## src/rtl/lock_input_conditioner_if.sv

```systemverilog
// Raw board inputs and conditioned lock-core outputs of the lock input conditioner.
// The board side (master) drives the raw levels; the conditioner (slave) drives the clean ones.
interface lock_input_conditioner_if;
   logic       sw_mode_raw;
   logic       btn_next_raw;
   logic       btn_reset_raw;
   logic       btn_finish_raw;
   logic [7:0] sw_number_raw;
   logic [3:0] control_signal;
   logic [7:0] input_number;
   logic [1:0] entry_count;
   logic       entry_full;

   modport master (
      output sw_mode_raw, btn_next_raw, btn_reset_raw, btn_finish_raw, sw_number_raw,
      input  control_signal, input_number, entry_count, entry_full
   );

   modport slave (
      input  sw_mode_raw, btn_next_raw, btn_reset_raw, btn_finish_raw, sw_number_raw,
      output control_signal, input_number, entry_count, entry_full
   );
endinterface

```

## src/rtl/lock_input_conditioner.sv

```systemverilog
// Synchronises and debounces the lock's raw switches/buttons and produces the
// control_signal/input_number levels plus a saturating byte-entry count.
module lock_input_conditioner #(
   parameter int DEBOUNCE_CYCLES = 20,
   parameter int PASSWORD_LENGTH = 3
) (
   input logic                      clk,
   input logic                      rst,
   lock_input_conditioner_if.slave  bus
);
   localparam int             CW        = $clog2(DEBOUNCE_CYCLES);
   localparam logic [CW-1:0]  CNT_LAST  = CW'(DEBOUNCE_CYCLES - 1);
   localparam logic [1:0]     COUNT_MAX = 2'(PASSWORD_LENGTH);

   // Control bit order: [3] mode, [2] next, [1] reset, [0] finish.
   logic [3:0]    w_ctl_raw;
   logic [3:0]    r_ctl_s1, r_ctl_s2, r_ctl_stable;
   logic [CW-1:0] r_ctl_cnt [4];

   logic [7:0]    r_num_s1, r_num_s2, r_num_stable;
   logic [CW-1:0] r_num_cnt;

   logic       r_mode, r_reset, r_finish, r_next_q, r_toggle;
   logic [7:0] r_number;
   logic [1:0] r_count;

   logic w_next_rise, w_full, w_accept, w_clear;

   assign w_ctl_raw = {bus.sw_mode_raw, bus.btn_next_raw, bus.btn_reset_raw, bus.btn_finish_raw};

   always_ff @(posedge clk) begin
      if (rst) begin
         r_ctl_s1     <= '0;
         r_ctl_s2     <= '0;
         r_ctl_stable <= '0;
         for (int i = 0; i < 4; i++) r_ctl_cnt[i] <= '0;
      end else begin
         r_ctl_s1 <= w_ctl_raw;
         r_ctl_s2 <= r_ctl_s1;
         for (int i = 0; i < 4; i++) begin
            if (r_ctl_s2[i] == r_ctl_stable[i]) begin
               r_ctl_cnt[i] <= '0;
            end else if (r_ctl_cnt[i] == CNT_LAST) begin
               r_ctl_stable[i] <= r_ctl_s2[i];
               r_ctl_cnt[i]    <= '0;
            end else begin
               r_ctl_cnt[i] <= r_ctl_cnt[i] + 1'b1;
            end
         end
      end
   end

   // The number vector shares one counter; any movement of the synced value restarts it.
   always_ff @(posedge clk) begin
      if (rst) begin
         r_num_s1     <= '0;
         r_num_s2     <= '0;
         r_num_stable <= '0;
         r_num_cnt    <= '0;
      end else begin
         r_num_s1 <= bus.sw_number_raw;
         r_num_s2 <= r_num_s1;
         if (r_num_s2 == r_num_stable || r_num_s1 != r_num_s2) begin
            r_num_cnt <= '0;
         end else if (r_num_cnt == CNT_LAST) begin
            r_num_stable <= r_num_s2;
            r_num_cnt    <= '0;
         end else begin
            r_num_cnt <= r_num_cnt + 1'b1;
         end
      end
   end

   // Edges are taken against the registered copies, so they line up with the output stage.
   assign w_next_rise = r_ctl_stable[2] & ~r_next_q;
   assign w_full      = (r_count == COUNT_MAX);
   assign w_accept    = w_next_rise & ~r_ctl_stable[1] & ~w_full;
   assign w_clear     = r_ctl_stable[1] | (r_ctl_stable[3] ^ r_mode) | (r_ctl_stable[0] & ~r_finish);

   always_ff @(posedge clk) begin
      if (rst) begin
         r_mode   <= 1'b0;
         r_reset  <= 1'b0;
         r_finish <= 1'b0;
         r_next_q <= 1'b0;
         r_toggle <= 1'b0;
         r_number <= '0;
         r_count  <= '0;
      end else begin
         r_mode   <= r_ctl_stable[3];
         r_reset  <= r_ctl_stable[1];
         r_finish <= r_ctl_stable[0];
         r_next_q <= r_ctl_stable[2];
         if (w_clear) begin
            r_count <= '0;
         end else if (w_accept) begin
            r_count  <= r_count + 1'b1;
            r_toggle <= ~r_toggle;
            r_number <= r_num_stable;
         end
      end
   end

   assign bus.control_signal = {r_mode, r_toggle, r_reset, r_finish};
   assign bus.input_number   = r_number;
   assign bus.entry_count    = r_count;
   assign bus.entry_full     = w_full;
endmodule

```

## src/flat_wrapper.sv

```systemverilog
// flat-port wrapper written by rule: the top's interface ports become plain ports
module lock_input_conditioner_flat 
#(
   parameter int DEBOUNCE_CYCLES = 20,
   parameter int PASSWORD_LENGTH = 3
)
  (clk, rst, bus_sw_mode_raw, bus_btn_next_raw, bus_btn_reset_raw, bus_btn_finish_raw, bus_sw_number_raw, bus_control_signal, bus_input_number, bus_entry_count, bus_entry_full);
  lock_input_conditioner_if bus_i ();
  input logic clk;
  input logic rst;
  input wire logic [$bits(bus_i.sw_mode_raw)-1:0] bus_sw_mode_raw;
  input wire logic [$bits(bus_i.btn_next_raw)-1:0] bus_btn_next_raw;
  input wire logic [$bits(bus_i.btn_reset_raw)-1:0] bus_btn_reset_raw;
  input wire logic [$bits(bus_i.btn_finish_raw)-1:0] bus_btn_finish_raw;
  input wire logic [$bits(bus_i.sw_number_raw)-1:0] bus_sw_number_raw;
  output wire logic [$bits(bus_i.control_signal)-1:0] bus_control_signal;
  output wire logic [$bits(bus_i.input_number)-1:0] bus_input_number;
  output wire logic [$bits(bus_i.entry_count)-1:0] bus_entry_count;
  output wire logic [$bits(bus_i.entry_full)-1:0] bus_entry_full;
  assign bus_i.sw_mode_raw = bus_sw_mode_raw;
  assign bus_i.btn_next_raw = bus_btn_next_raw;
  assign bus_i.btn_reset_raw = bus_btn_reset_raw;
  assign bus_i.btn_finish_raw = bus_btn_finish_raw;
  assign bus_i.sw_number_raw = bus_sw_number_raw;
  assign bus_control_signal = bus_i.control_signal;
  assign bus_input_number = bus_i.input_number;
  assign bus_entry_count = bus_i.entry_count;
  assign bus_entry_full = bus_i.entry_full;
  lock_input_conditioner #(.DEBOUNCE_CYCLES(DEBOUNCE_CYCLES), .PASSWORD_LENGTH(PASSWORD_LENGTH)) u_core (.clk(clk), .rst(rst), .bus(bus_i));
endmodule
```

## config.mk

```make
export PLATFORM = asap7
export DESIGN_NAME = lock_input_conditioner_flat
export DESIGN_NICKNAME = d
export VERILOG_FILES = /design/src/rtl/lock_input_conditioner_if.sv /design/src/rtl/lock_input_conditioner.sv /design/src/flat_wrapper.sv
export SDC_FILE = /design/constraint.sdc
export NUM_CORES = 1
export LEC_CHECK = 0
export ABC_AREA = 0
export BUFFER_PORTS_ARGS = -buffer_cell BUFx3_ASAP7_75t_R
export CAP_MARGIN = 20
export CELL_PAD_IN_SITES_DETAIL_PLACEMENT = 1
export CELL_PAD_IN_SITES_GLOBAL_PLACEMENT = 1
export CORE_ASPECT_RATIO = 0.75
export CORE_MARGIN = 0.75
export CORE_UTILIZATION = 40
export CORNER = WC
export DETAILED_ROUTE_END_ITERATION = 7
export PLACE_DENSITY_LB_ADDON = 0.1
export SYNTH_ARGS = -nofsm -noshare
export SYNTH_HDL_FRONTEND = slang
export SYNTH_SLANG_ARGS = --single-unit
```

## constraint.sdc

```tcl
# times in ps, capacitances in fF
create_clock -name clk -period 890 [get_ports clk]
set_clock_uncertainty 10 [all_clocks]
set_input_delay 44.5 -clock clk [delete_from_list [all_inputs] [get_ports clk]]
set_output_delay 44.5 -clock clk [all_outputs]
set_load 2 [all_outputs]
```

# ---- After elaboration in Yosys (flattened, before gate mapping)
# Memory sizes are Yosys's and may differ from the RTL's.
# Cells that the tools add are included.
dict set report op_classes {
  addsub 6
  eq_ne 12
  muxes 58
  bitwise 30
  n_reduce_logical 9
}
# op count
set ops {}
lappend ops {{$mux 5} 12}
lappend ops {{$mux 1} 46}
lappend ops {{$add 5x1->5 const B} 5}
lappend ops {{$eq 5x5->1 const B} 5}
lappend ops {{$or 1x1->1} 14}
lappend ops {{$reduce_and 2->1} 6}
lappend ops {{$not 1->1} 11}
lappend ops {{$eq 8x8->1} 1}
lappend ops {{$ne 8x8->1} 1}
lappend ops {{$and 1x1->1} 4}
lappend ops {{$eq 1x1->1} 4}
lappend ops {{$reduce_or 3->1} 1}
lappend ops {{$add 2x1->2 const B} 1}
lappend ops {{$eq 2x2->1 const B} 1}
lappend ops {{$reduce_or 2->1} 1}
lappend ops {{$logic_or 1x1->1} 1}
lappend ops {{$xor 1x1->1} 1}
dict set report word_totals {
  regBits 56
  mem_bits_rw 20
  inputBits 14
  elab_cells 133
  n_memories 1
}
# memory words word_bits rd rd_clocked_by_memory_dff wr line_no
set mem_list {}
lappend mem_list {u_core.r_ctl_cnt 4 5 4 0 4 lock_input_conditioner.sv:18} ;# logic [CW-1:0] r_ctl_cnt [4];

# ---- Depth between registers and ports, before layout
# Gate-level depths: netlist of the first run.
dict set report depth {
  depth_word 7
  ltp_mapped 8
}

# ---- Worst setup path before layout of the first run
# No wires, ideal clock.
dict set report synth_timing {
  path_kind {register -> register}
  startpoint {register u_core.r_ctl_stable[3]}
  endpoint {register u_core.r_number[7] (netlist: u_core.bus.input_number[7])}
  setup_time_ps 27.3
  arrival_ps 399.9
  t_required_ps 852.7
  path_slack_ps 452.8
  path_stages_with_launch 9
  path_buffers 3
  cell_sequence {DFFHQNx1 XNOR2x1 OA211x2 OA211x2 BUFx6f BUFx6f NAND2x1 OA211x2 BUFx3}
}
dict set report synth_via {
  elab_chain_cells 5
}
# item line_no
set synth_rtl {}
lappend synth_rtl {{start, declared} lock_input_conditioner.sv:17} ;# logic [3:0] r_ctl_s1, r_ctl_s2, r_ctl_stable;
lappend synth_rtl {{start signal, assigned by index} lock_input_conditioner.sv:44} ;# r_ctl_stable[i] <= r_ctl_s2[i];
lappend synth_rtl {{$xor 1x1->1} lock_input_conditioner.sv:78} ;# assign w_clear = r_ctl_stable[1] | (r_ctl_stable[3] ^ r_mode) | (r_ctl_stable[0] & ~r_finish);
lappend synth_rtl {{$or 1x1->1 (2 in a row)} lock_input_conditioner.sv:78}
lappend synth_rtl {{$not 1->1 (no line)} -}
lappend synth_rtl {{$reduce_and 2->1 (no line)} -}
lappend synth_rtl {{end signal, assigned} lock_input_conditioner.sv:99} ;# r_number <= r_num_stable;
lappend synth_rtl {{end, declared} lock_input_conditioner.sv:24} ;# logic [7:0] r_number;
# No other way between the ends.
# A chain may end at the register's enable or synchronous reset.

# ---- Worst setup path in the final report of the first run
dict set report layout_timing {
  startpoint {register u_core.r_ctl_stable[3]}
  endpoint {register u_core.r_number[1] (netlist: u_core.bus.input_number[1])}
}
# The elaborated chain is that of the path after synthesis.

==> results of run 1 <==
## worst paths after layout
check	start	to	slack (ps)	depth (start not counted)
max	u_core.r_ctl_stable[3]	u_core.bus.input_number[1]	467	5
min	rst	u_core.r_num_s2[5]	5	2
max reg2reg	u_core.r_ctl_stable[3]	u_core.bus.input_number[1]	467	5
min reg2reg	u_core.r_ctl_s1[3]	u_core.r_ctl_s2[3]	61	1
## metal layers
layer  wire, um  share of wire (%)
M7            0                  0
M6            0                  0
M5           18                2.9
M4           31                5.0
M3          259                 42
M2          314                 50
## flip-flops by register name (all words and copies together), names as in the netlist, 2 cells and up
| register | flops |
|---|---|
| u_core.bus.entry_count | 2 |
| u_core.r_ctl_stable | 4 |
| u_core.r_num_s1 | 8 |
| u_core.r_ctl_cnt | 20 |
| u_core.r_ctl_s2 | 4 |
| u_core.r_num_cnt | 5 |
| u_core.r_num_s2 | 8 |
| u_core.bus.input_number | 8 |
| u_core.r_num_stable | 8 |
| u_core.r_ctl_s1 | 4 |
## report_power, final
group / internal, W / switching, W / total (W)
Combinational: 0.00000490 / 0.00000308 / 0.00000842
Clock: 0.0000251 / 0.0000251 / 0.0000503
Sequential: 0.0000803 / 0.00000115 / 0.0000817
## metrics by stage
step                      area [um^2]  hold WS (ps)  instances  util, %  setup WS, ps
after CTS                       51.22         3.510        411    45.32         464.7
after global placement          47.81         61.93        372    42.30         463.7
after global routing            51.22         3.691        411    45.32         452.0
after detailed placement        47.81         62.78        372    42.30         466.8
final                           51.22         4.513        411    45.32         467.3
after floorplan                 45.71         44.13        302        -         452.8
## layout make-up
type	instances	area, um^2	area share, %
flip-flops and latches	76	22.16	43.27
repair buffers	52	4.199	8.198
multi-input cells	176	20.15	39.34
clock buffers	15	1.662	3.245
inverters	24	1.064	2.078
well taps	68	1.983	3.871
## layout by cell type (no fill, tap or decap), types with 5 or more instances in the layout
| cell type | count |
|---|---|
| DFFHQNx1 | 76 |
| AND2x2 | 29 |
| BUFx3 | 28 |
| BUFx2 | 25 |
| INVx1 | 23 |
| NOR2x1 | 22 |
| XOR2x2 | 20 |
| AND3x1 | 18 |
| NAND2x1 | 18 |
| OA211x2 | 15 |
| XNOR2x2 | 14 |
| BUFx4 | 9 |
| AOI221x1 | 8 |
| OR4x1 | 5 |
## kinds of logic after synthesis
group | count (synthesis)
AOI/OAI and AO/OA | 30
xor gates and xnor gates | 36
buffers and inverters | 50
DFF | 76
and+or+nand+nor | 110
==> impl_results.md, run 1 <==
* Outcome: complete, no violations
* Mapped cell area at between 40 and 50 um^2
* Clock transition at the registers of the reported paths at between 30 and 40 ps
* Die Footprint at 148.9 um^2
* Starting Density at between 40% and 50%
* Buffers & Inverters on Critical Path at 0
* Ports at 29
* CTS Sinks at 76
* Slew @ Worst Pin at 214.6 ps
* Worst path arrival time at 483 ps
* Count of final hold-check violations at 0
* Critical Path RT at about 950 ps
* Vias at around 2400
* Syn. warnings at 1
* Via-per-instance ratio at between 5 and 6
* Die H at roughly 11 um
* Yosys top cell area share at 48.48%
* Final period utilization at a little under half
* 1st-iter DRT viols at 98
* # resized after CTS at 0
* CTS H-tree lvls at 3
* Largest net degree at the start of global routing at between 40 and 50
* Clk root buf: BUFx4
* Count leader, synth: DFFHQNx1
* CTS tree: built
* Fraction of synthesized cell area in xor and xnor cells at 12.70%
* Slew Limit Fails at 0
* Layout area overhead at 12.06%
* Yosys reg bits at 76
* GR Overflow Total at 0
* Leakage at 663.8 nW
* Total power at around 0.00014 W
* Post-Syn Instances at slightly above 300
* Pwr Density at around 2700 mW/mm^2
* Port Buffers at 28
* Setup bufs post-CTS at 0
* Worst Hold Class: in2reg
* Setup crit end kind: flip-flop
* Post-synthesis simple-gate area fraction at roughly 22%
* Total core area at 113.0 um^2
* FFs w/ async S/R, synth at 0%
* Detailed Route WL at 624 um
* First-pass GRT wire length at 1098 um
* Cell Rows at 34
* Die X-Extent at between 10 and 15 um
* GR Layer Usage M3 at between 10% and 20%
* Area leader, netlist: DFFHQNx1
* Largest family of logic cells by synthesized area: simple AND/OR/NAND/NOR gates
* Cell Chain, Critical Path: XNOR2x1 -> OA211x2 -> OA211x2 -> NAND2x1 -> OA211x2
* RSZ-0062 raised after global routing: false
* Min cycle time layout at 422.8 ps
* Vias in the first global route at around 2400
* Most used cell along the critical path: OA211x2
* TritonCTS buffer count at 9
* Nets@finish at roughly 350
* Worst path top cell family by delay: compound AO/OA/AOI/OAI gates
* Hold buffers post-CTS at 24
* Synthesized-area fraction occupied by adder cells at 0%
* Grt M2 use at 13.92%
* Distinct cells, synth at 27
* Initial DRT Pass Iterations at 3
* Top cells by instance count after synthesis: 76 x DFFHQNx1, 29 x AND2x2, 24 x INVx1
* Predominant post-synthesis flop cell: DFFHQNx1
* Syn Area/Cell at between 0.15 and 0.2 um^2
* Tot GR Track Use at 5.849%
* DR DRC count at 0
* Global routing's busiest layer: M2
* WL per Instance at between 1.5 and 2 um
* M4 Track Usage GR at roughly 2.6%
* Worst-case clock buffer depth at 2
* Crit Path Class: reg2reg
* Final setup fails at 0
* Critical Path Source Type: flip-flop
* Crit-path max cell delay at approximately 110 ps
* Final GP Congestion at 0.5292
* VDD IR max at between 800 and 900 uV
* Syn nets at around 320
* Largest fanout on the critical path at 17
* Worst skew pair latency at 90 ps
* # diodes at 0
* Fillers at between 600 and 700
* Post-synthesis compound-gate area fraction at a little under a tenth
* Max Fclk at between 2000 and 2500 MHz
* Proportion of layout cells with a drive suffix above 1 at 44.31%
* Final ANT Viol Nets at 0
* Worst path slowest cell: DFFHQNx1
* DPL Wire Length at approximately 430 um
* Ranking of synthesized cells by area: DFFHQNx1 48%, XOR2x2 7.0%, AND2x2 5.6%, XNOR2x2 4.9%, NOR2x1 4.2%
* Seq/Total Area, Yosys at about half
* Relative slew slack at roughly 33%
* Setup TNS at 0 ps
* Total of max-cap violations at 0
Note: power is estimated with default switching activity, not from simulation.
==> run 2: changes to the inputs <==
--- a/config.mk
+++ b/config.mk
@@ -5,7 +5,7 @@
 export SDC_FILE = /design/constraint.sdc
 export NUM_CORES = 1
 export LEC_CHECK = 0
-export ABC_AREA = 0
+export ABC_AREA = 1
 export BUFFER_PORTS_ARGS = -buffer_cell BUFx3_ASAP7_75t_R
 export CAP_MARGIN = 20
 export CELL_PAD_IN_SITES_DETAIL_PLACEMENT = 1
==> constraint.sdc (replaced) <==
# times in ps, capacitances in fF
create_clock -name clk -period 400 [get_ports clk]
set_clock_uncertainty 10 [all_clocks]
set_input_delay 20 -clock clk [delete_from_list [all_inputs] [get_ports clk]]
set_output_delay 20 -clock clk [all_outputs]
set_load 2 [all_outputs]
==> run 2 against run 1 <==
- clock power up 150%
- synthesized cell count rose by 26%
- global-route usage up 0.43 points
- sequential share of layout area is 7.1 points lower
- via count increased by 22%
- clock-buffer cell count is 1 lower
- hold slack gained 6.6 ps
- cell count rose by 31%
==> impl_results.md, run 2 <==
* Outcome: complete, no violations
* Area leader, netlist: DFFHQNx1
* DR WL M3 at 324 um (+25%)
* CTS Sinks at 76 (unchanged)
* Max Fclk at 2609 MHz (+10%)
* Cell depth of the worst flop-to-flop path at 7 (+2)
* TritonCTS buffer count at 9 (unchanged)
* Switching share of power at 22.09% (+1.2 points)
* Starting Density at 40.69% (+0.25 points)
* Critical Path RT at 461 ps (-488 ps)
* Port Buffers at 28 (unchanged)
* R2R setup slack at 17 ps (-451 ps)
* Cell Rows at 36 (+5.9%)
* Die H at 11.34 um (+5.5%)
* CTS H-tree lvls at 3 (unchanged)
* # diodes at 0 (unchanged)
* Initial DRT Pass Iterations at 2 (-1)
* Via-per-instance ratio at 5.510 (-6.7%)
* Largest fanout on the critical path at 5 (-12)
* GR Overflow Total at 0 (unchanged)
* Vias in the first global route at 2977 (+22%)
* Detailed Route WL at 765 um (+23%)
* Seq/Total Area, Yosys at 42.88% (-5.6 points)
* Max reg flops at 20 (unchanged)
* Mapped cell area at 51.69 um^2 (+13%)
* FFs w/ async S/R, synth at 0% (unchanged)
* Sequential power share at 54.0% (-4.2 points)
* Setup TNS at 0 ps (unchanged)
* Crit Path Class: reg2reg
* Count leader, synth: DFFHQNx1
* Sw Pwr at 0.00007465 W (+150%)
* Ports at 29 (unchanged)
* RSZ-0062 raised after global routing: true
* Crit-path max cell delay at 117 ps (+5 ps)
* Setup crit end kind: flip-flop
* Nets@finish at 478 (+35%)
* Worst hold slack at 11.16 ps (+6.648 ps)
* Final period utilization at 95.82% (+48 points)
* WL M4 at 36 um (+16%)
* First-pass GRT wire length at 1309 um (+19%)
* CTS tree: built
* Die X-Extent at 14.63 um (+5.6%)
* Final GP Congestion at 0.5435 (+2.7%)
* Most frequent cells in the layout: 75 x DFFHQNx1, 59 x INVx1, 54 x BUFx2, 43 x NAND2x1, 40 x NOR2x1
* Count of final hold-check violations at 0 (unchanged)
* Cell Chain, Critical Path: XOR2x1 -> NOR2x1 -> NAND2x1 -> NOR2x1 -> NAND2x2 -> NOR2x2 -> OA21x2
* Yosys top cell area share at 42.88% (-5.6 points)
* 1st-iter DRT viols at 41 (-58%)
* Total core area at 127.0 um^2 (+12%)
* Worst Hold Class: in2reg
* CP Depth at 7 (+2)
* Slew @ Worst Pin at 172.6 ps (-41.97 ps)
* Syn Area/Cell at 0.1353 um^2 (-11%)
* Final setup margin at 16.73 ps (-450.5 ps)
* WL per Instance at 1.419 um (-6.5%)
* Largest register by flop count: u_core.r_ctl_cnt
* Power Internal at 0.0002625 W (+140%)
* Place WS at 11.26 ps (-455.5 ps)
* DR DRC count at 0 (unchanged)
* Leakage at 777.0 nW (+17%)
* M2 WL at 390 um (+24%)
* Worst skew pair latency at 90 ps (about the same)
* Critical Path Source: u_core.r_num_s2[3]
* Ranking of synthesized cells by area: DFFHQNx1 43%, NAND2x1 7.1%, NOR2x1 6.8%, INVx1 5.0%, AOI21x1 5.0%
* Fillers at 847 (+27%)
* Die Footprint at 165.9 um^2 (+11%)
* Distinct cells, synth at 28 (+3.7%)
* Pwr Density at 5514 mW/mm^2 (+100%)
* Worst r2r src: u_core.r_num_s2[3]
* Critical Path Source Type: flip-flop
* Largest net degree at the start of global routing at 19 (-58%)
* Syn. warnings at 1 (unchanged)
* Vias at 2970 (+22%)
* Predominant post-synthesis flop cell: DFFHQNx1
* VDD IR max at 1717 uV (+110%)
* Reg2reg end: u_core.r_num_cnt[2]
* Final core occ at 48.24% (+2.9 points)
* Yosys reg bits at 76 (unchanged)
* Most used cell along the critical path: NOR2x1
* Final setup fails at 0 (unchanged)
* Clk pwr share at 36.8% (+1.0 points)
* Post-Syn Instances at 382 (+26%)
* Relative slew slack at 46.06% (+13 points)
* Worst-case clock buffer depth at 2 (unchanged)
* Syn nets at 396 (+25%)
* Buffers & Inverters on Critical Path at 0 (unchanged)
* Layout area overhead at 18.56%
* Worst path top cell family by delay: simple AND/OR/NAND/NOR gates
* Tot GR Track Use at 6.275% (+0.43 points)
* Combinational share of power at 9.2% (+3.2 points)
* Worst path slowest cell: DFFHQNx1
* Min cycle time layout at 383.3 ps (-39.48 ps)
* Clk root buf: BUFx4
* Setup crit end: u_core.r_num_cnt[2]
* Top cells by instance count after synthesis: 76 x DFFHQNx1, 59 x INVx1, 42 x NAND2x1
* Clock transition at the registers of the reported paths at 34 ps (about the same)
* Proportion of layout cells with a drive suffix above 1 at 36.19% (-8.1 points)
* Total of max-cap violations at 0 (unchanged)
* Final ANT Viol Nets at 0 (unchanged)
* Most common cell after layout, fill and taps aside: DFFHQNx1
* Worst path arrival time at 445 ps (-38 ps)
* Slew Limit Fails at 0 (unchanged)
* DPL Wire Length at 563.1 um (+30%)
[run 2: area by class of cell]
| type | instances | area (um^2) | area share (%) |
|---|---|---|---|
| clock buffer | 14 | 1.823 | 2.974 |
| inverter | 61 | 2.712 | 4.425 |
| multi-input combinational | 235 | 26.08 | 42.56 |
| sequential | 76 | 22.18 | 36.19 |
| tap | 72 | 2.100 | 3.426 |
| timing repair buffer | 81 | 6.386 | 10.42 |
[run 2: power groups by stage]
stage               Combinational [W]  Clock [W]  Sequential (W)
floorplan                   0.0000214          0        0.000189
global placement            0.0000251          0        0.000189
detailed placement          0.0000252          0        0.000190
CTS                         0.0000302   0.000127        0.000183
global route                0.0000329   0.000133        0.000182
finish                      0.0000310   0.000124        0.000182
[run 2: cells by family after synthesis]
| group | Yosys count | share of synthesized area, % |
|---|---|---|
| buffers and inverters | 72 | 6.827 |
| xor gates and xnor gates | 37 | 11.79 |
| AOI/OAI and AO/OA | 47 | 10.13 |
| and+or+nand+nor | 150 | 28.38 |
| DFF | 76 | 42.88 |
[run 2: worst min-delay path by stage]
stage | from | to | slack [ps] | depth (start not counted)
final | rst | u_core.r_ctl_stable[1] | 11 | 5
after global routing | rst | u_core.r_ctl_stable[1] | 11 | 5
after CTS | rst | u_core.r_ctl_stable[1] | 8 | 5
after detailed placement | bus_sw_mode_raw | u_core.r_ctl_s1[3] | 45 | 2
after global placement | bus_sw_number_raw[1] | u_core.r_num_s1[1] | 45 | 2
after floorplan | bus_btn_next_raw | u_core.r_ctl_s1[2] | 21 | 1
[run 2: layer usage]
layer  track usage [%]  part of all wire, %
M2               15.91                   51
M3               10.83                   42
M4               2.421                  4.7
M5               1.741                  1.8
M6                   0                    0
M7                   0                    0
[run 2: worst min-delay path: stages]
cell	delay, ps
BUFx2	19
BUFx2	23
BUFx3	32
AO21x1	28
AOI21x1	12
[run 2: repair_timing]
action,in CTS,in global routing
hold endpoints to repair,21,0
setup buffers,0,5
endpoints found under the setup margin,0,12
hold buffers,39,0
gates resized for setup,0,1
[run 2: per-stage QoR]
stage,cell area (um^2),instances,total power [W]
2_1_floorplan,51.69,382,0.0002105
3_3_place_gp,56.07,480,0.0002146
3_5_place_dp,56.07,480,0.0002148
4_1_cts,60.74,533,0.0003403
5_1_grt,61.28,539,0.0003484
6_report,61.28,539,0.0003379
==> run 3: changes to the inputs <==
--- a/config.mk
+++ b/config.mk
@@ -14,6 +14,7 @@
 export CORE_MARGIN = 0.75
 export CORE_UTILIZATION = 40
 export CORNER = WC
+export CTS_BUF_LIST = BUFx4_ASAP7_75t_R
 export DETAILED_ROUTE_END_ITERATION = 7
 export PLACE_DENSITY_LB_ADDON = 0.1
 export SYNTH_ARGS = -nofsm -noshare
==> run 3 against run 2 <==
- sequential share of layout area rose by 0.34 points
- via count is 0.94% lower
- cell count fell by 0.19%
- register-to-register slack barely moved
- clock-buffer cell count down 3
- worst setup slack better by 0.78 ps
- power shrank 7.8%
- maximum frequency up 0.20%
- largest power group unchanged
- non-clock buffer count shrank 1
- sequential power barely moved
- utilization fell by 0.45 points
==> impl_results.md, run 3 (synthesis gave the netlist of run 2 again) <==
* Cell Rows at 36 (unchanged)
* Largest net degree at the start of global routing at 19 (unchanged)
* Hold Crit Depth at 4 (-1)
* Final setup fails at 0 (unchanged)
* Die X-Extent at 14.63 um (unchanged)
* Initial DRT Pass Iterations at 2 (unchanged)
* Starting Density at 40.69% (unchanged)
* Worst-case clock buffer depth at 2 (unchanged)
* CTS Sinks at 76 (unchanged)
* WL M4 at 36 um (unchanged)
* Slew @ Worst Pin at 173.5 ps (+0.8728 ps)
* Detailed Route WL at 758 um (-0.92%)
* Die H at 11.34 um (unchanged)
* DPL Wire Length at 563.1 um (unchanged)
* Nets@finish at 477 (-0.21%)
* Tot GR Track Use at 6.257% (-0.018 points)
* Clock transition at the registers of the reported paths at 35 ps (about the same)
* Leakage at 764.3 nW (-1.6%)
* # diodes at 0 (unchanged)
* RSZ-0062 raised after global routing: true
* Cell depth of the worst flop-to-flop path at 7 (unchanged)
* Total of max-cap violations at 0 (unchanged)
* Count of final hold-check violations at 0 (unchanged)
* Outcome: complete, no violations
* VDD IR max at 1157 uV (-33%)
* Placed insts at 480 (unchanged)
* Worst Hold Class: in2reg
* Critical Path RT at 462 ps (about the same)
* Vias in the first global route at 2975 (-0.067%)
* Critical Path Source Type: flip-flop
* Proportion of layout cells with a drive suffix above 1 at 36.05% (-0.14 points)
* CTS H-tree lvls at 3 (unchanged)
* Die Footprint at 165.9 um^2 (unchanged)
* 1st-iter DRT viols at 61 (+49%)
* First-pass GRT wire length at 1307 um (-0.15%)
* Finished Cell Area at 60.71 um^2 (-0.93%)
* Final ANT Viol Nets at 0 (unchanged)
* DR WL M3 at 315 um (-2.8%)
* Post-placement cell area at 56.07 um^2 (unchanged)
* Max reg flops at 20 (unchanged)
* Final period utilization at 95.62% (-0.19 points)
* Most frequent cells in the layout: 75 x DFFHQNx1, 59 x INVx1, 51 x BUFx2, 43 x NAND2x1, 40 x NOR2x1
* Layout area overhead at 17.46%
* Fin cells at 538 (-0.19%)
* Pwr Density at 5130 mW/mm^2 (-7.0%)
* Ports at 29 (unchanged)
* Vias at 2942 (-0.94%)
* Setup TNS at 0 ps (unchanged)
* Port Buffers at 28 (unchanged)
* Worst skew pair latency at 91 ps (about the same)
* Most common cell after layout, fill and taps aside: DFFHQNx1
* Largest fanout on the critical path at 5 (unchanged)
* Final GP Congestion at 0.5435 (unchanged)
* Total core area at 127.0 um^2 (unchanged)
* M2 WL at 389 um (-0.26%)
* Worst path arrival time at 445 ps (about the same)
* Worst hold slack at 7.581 ps (-3.580 ps)
* Crit Path Class: reg2reg
* Largest register by flop count: u_core.r_ctl_cnt
* Slew Limit Fails at 0 (unchanged)
* Clk root buf: BUFx4
* GR Overflow Total at 0 (unchanged)
* Setup crit end kind: flip-flop
* TritonCTS buffer count at 9 (unchanged)
* Max Fclk at 2614 MHz (+0.20%)
* Min cycle time layout at 382.5 ps (-0.7777 ps)
* Via-per-instance ratio at 5.468 (-0.76%)
* Relative slew slack at 45.79% (-0.27 points)
* DR DRC count at 0 (unchanged)
* CTS tree: built
* WL per Instance at 1.409 um (-0.73%)
==> run 3: changes by cell type in the layout (fill, tap and decap cells not counted), sizes merged <==
cell,before,now
BUF,95,91
INV,61,64
==> run 3: final cells by class <==
class	instances	area [um^2]
Inverter	61	2.712
Multi-Input combinational cell	235	26.08
Timing Repair Buffer	80	6.313
Clock inverter	3	0.2041
Fill cell	842	66.31
Sequential cell	76	22.18
Tap cell	72	2.100
Clock buffer	11	1.123
==> run 3: what timing repair did <==
item                                   4_1_cts  5_1_grt
resized for setup                            0        1
hold buffers                                38        0
setup endpoints to repair                    0       12
setup buffers                                0        5
endpoints found under the hold margin       21        0
==> run 3: metal layers <==
metal / vias up / track usage [%] / part of all wire, %
M1: 1305 / - / -
M2: 1561 / 15.95 / 51
M3: 57 / 10.71 / 42
M4: 19 / 2.348 / 4.7
M5: 0 / 1.819 / 2.1
M6: 0 / 0 / 0
M7: - / 0 / 0
==> run 3: critical path, stage by stage, from the launching register on <==
cell	delay, ps
DFFHQNx1	116
XOR2x1	56
NOR2x1	23
NAND2x1	17
NOR2x1	34
NAND2x2	35
NOR2x2	34
OA21x2	38
==> run 3: path summary, 6_finish.rpt <==
kind / startpoint / endpoint / slack (ps)
worst min-delay path: rst / u_core.r_ctl_cnt[3][3] / 8
worst max-delay path: u_core.r_num_s2[3] / u_core.r_num_cnt[2] / 18
worst max register to register: u_core.r_num_s2[3] / u_core.r_num_cnt[2] / 18
worst min register to register: u_core.r_ctl_s1[0] / u_core.r_ctl_s2[0] / 59
==> run 3: metrics by stage <==
stage	setup WS [ps]	util [%]	power [W]
2_1_floorplan	29.98	-	0.0002105
3_3_place_gp	16.70	44.15	0.0002146
3_5_place_dp	11.26	44.15	0.0002148
4_1_cts	9.743	47.37	0.0003140
5_1_grt	-1.230	47.80	0.0003222
6_report	17.51	47.80	0.0003114
==> run 3: where the power goes <==
part | leakage (nW) | switching, W | total, W | internal [W]
Clock | 21.0 | 0.0000574 | 0.0000980 | 0.0000406
Sequential | 198 | 0.00000354 | 0.000182 | 0.000179
Combinational | 545 | 0.0000134 | 0.0000309 | 0.0000169
Total | 764 | 0.0000744 | 0.000311 | 0.000236
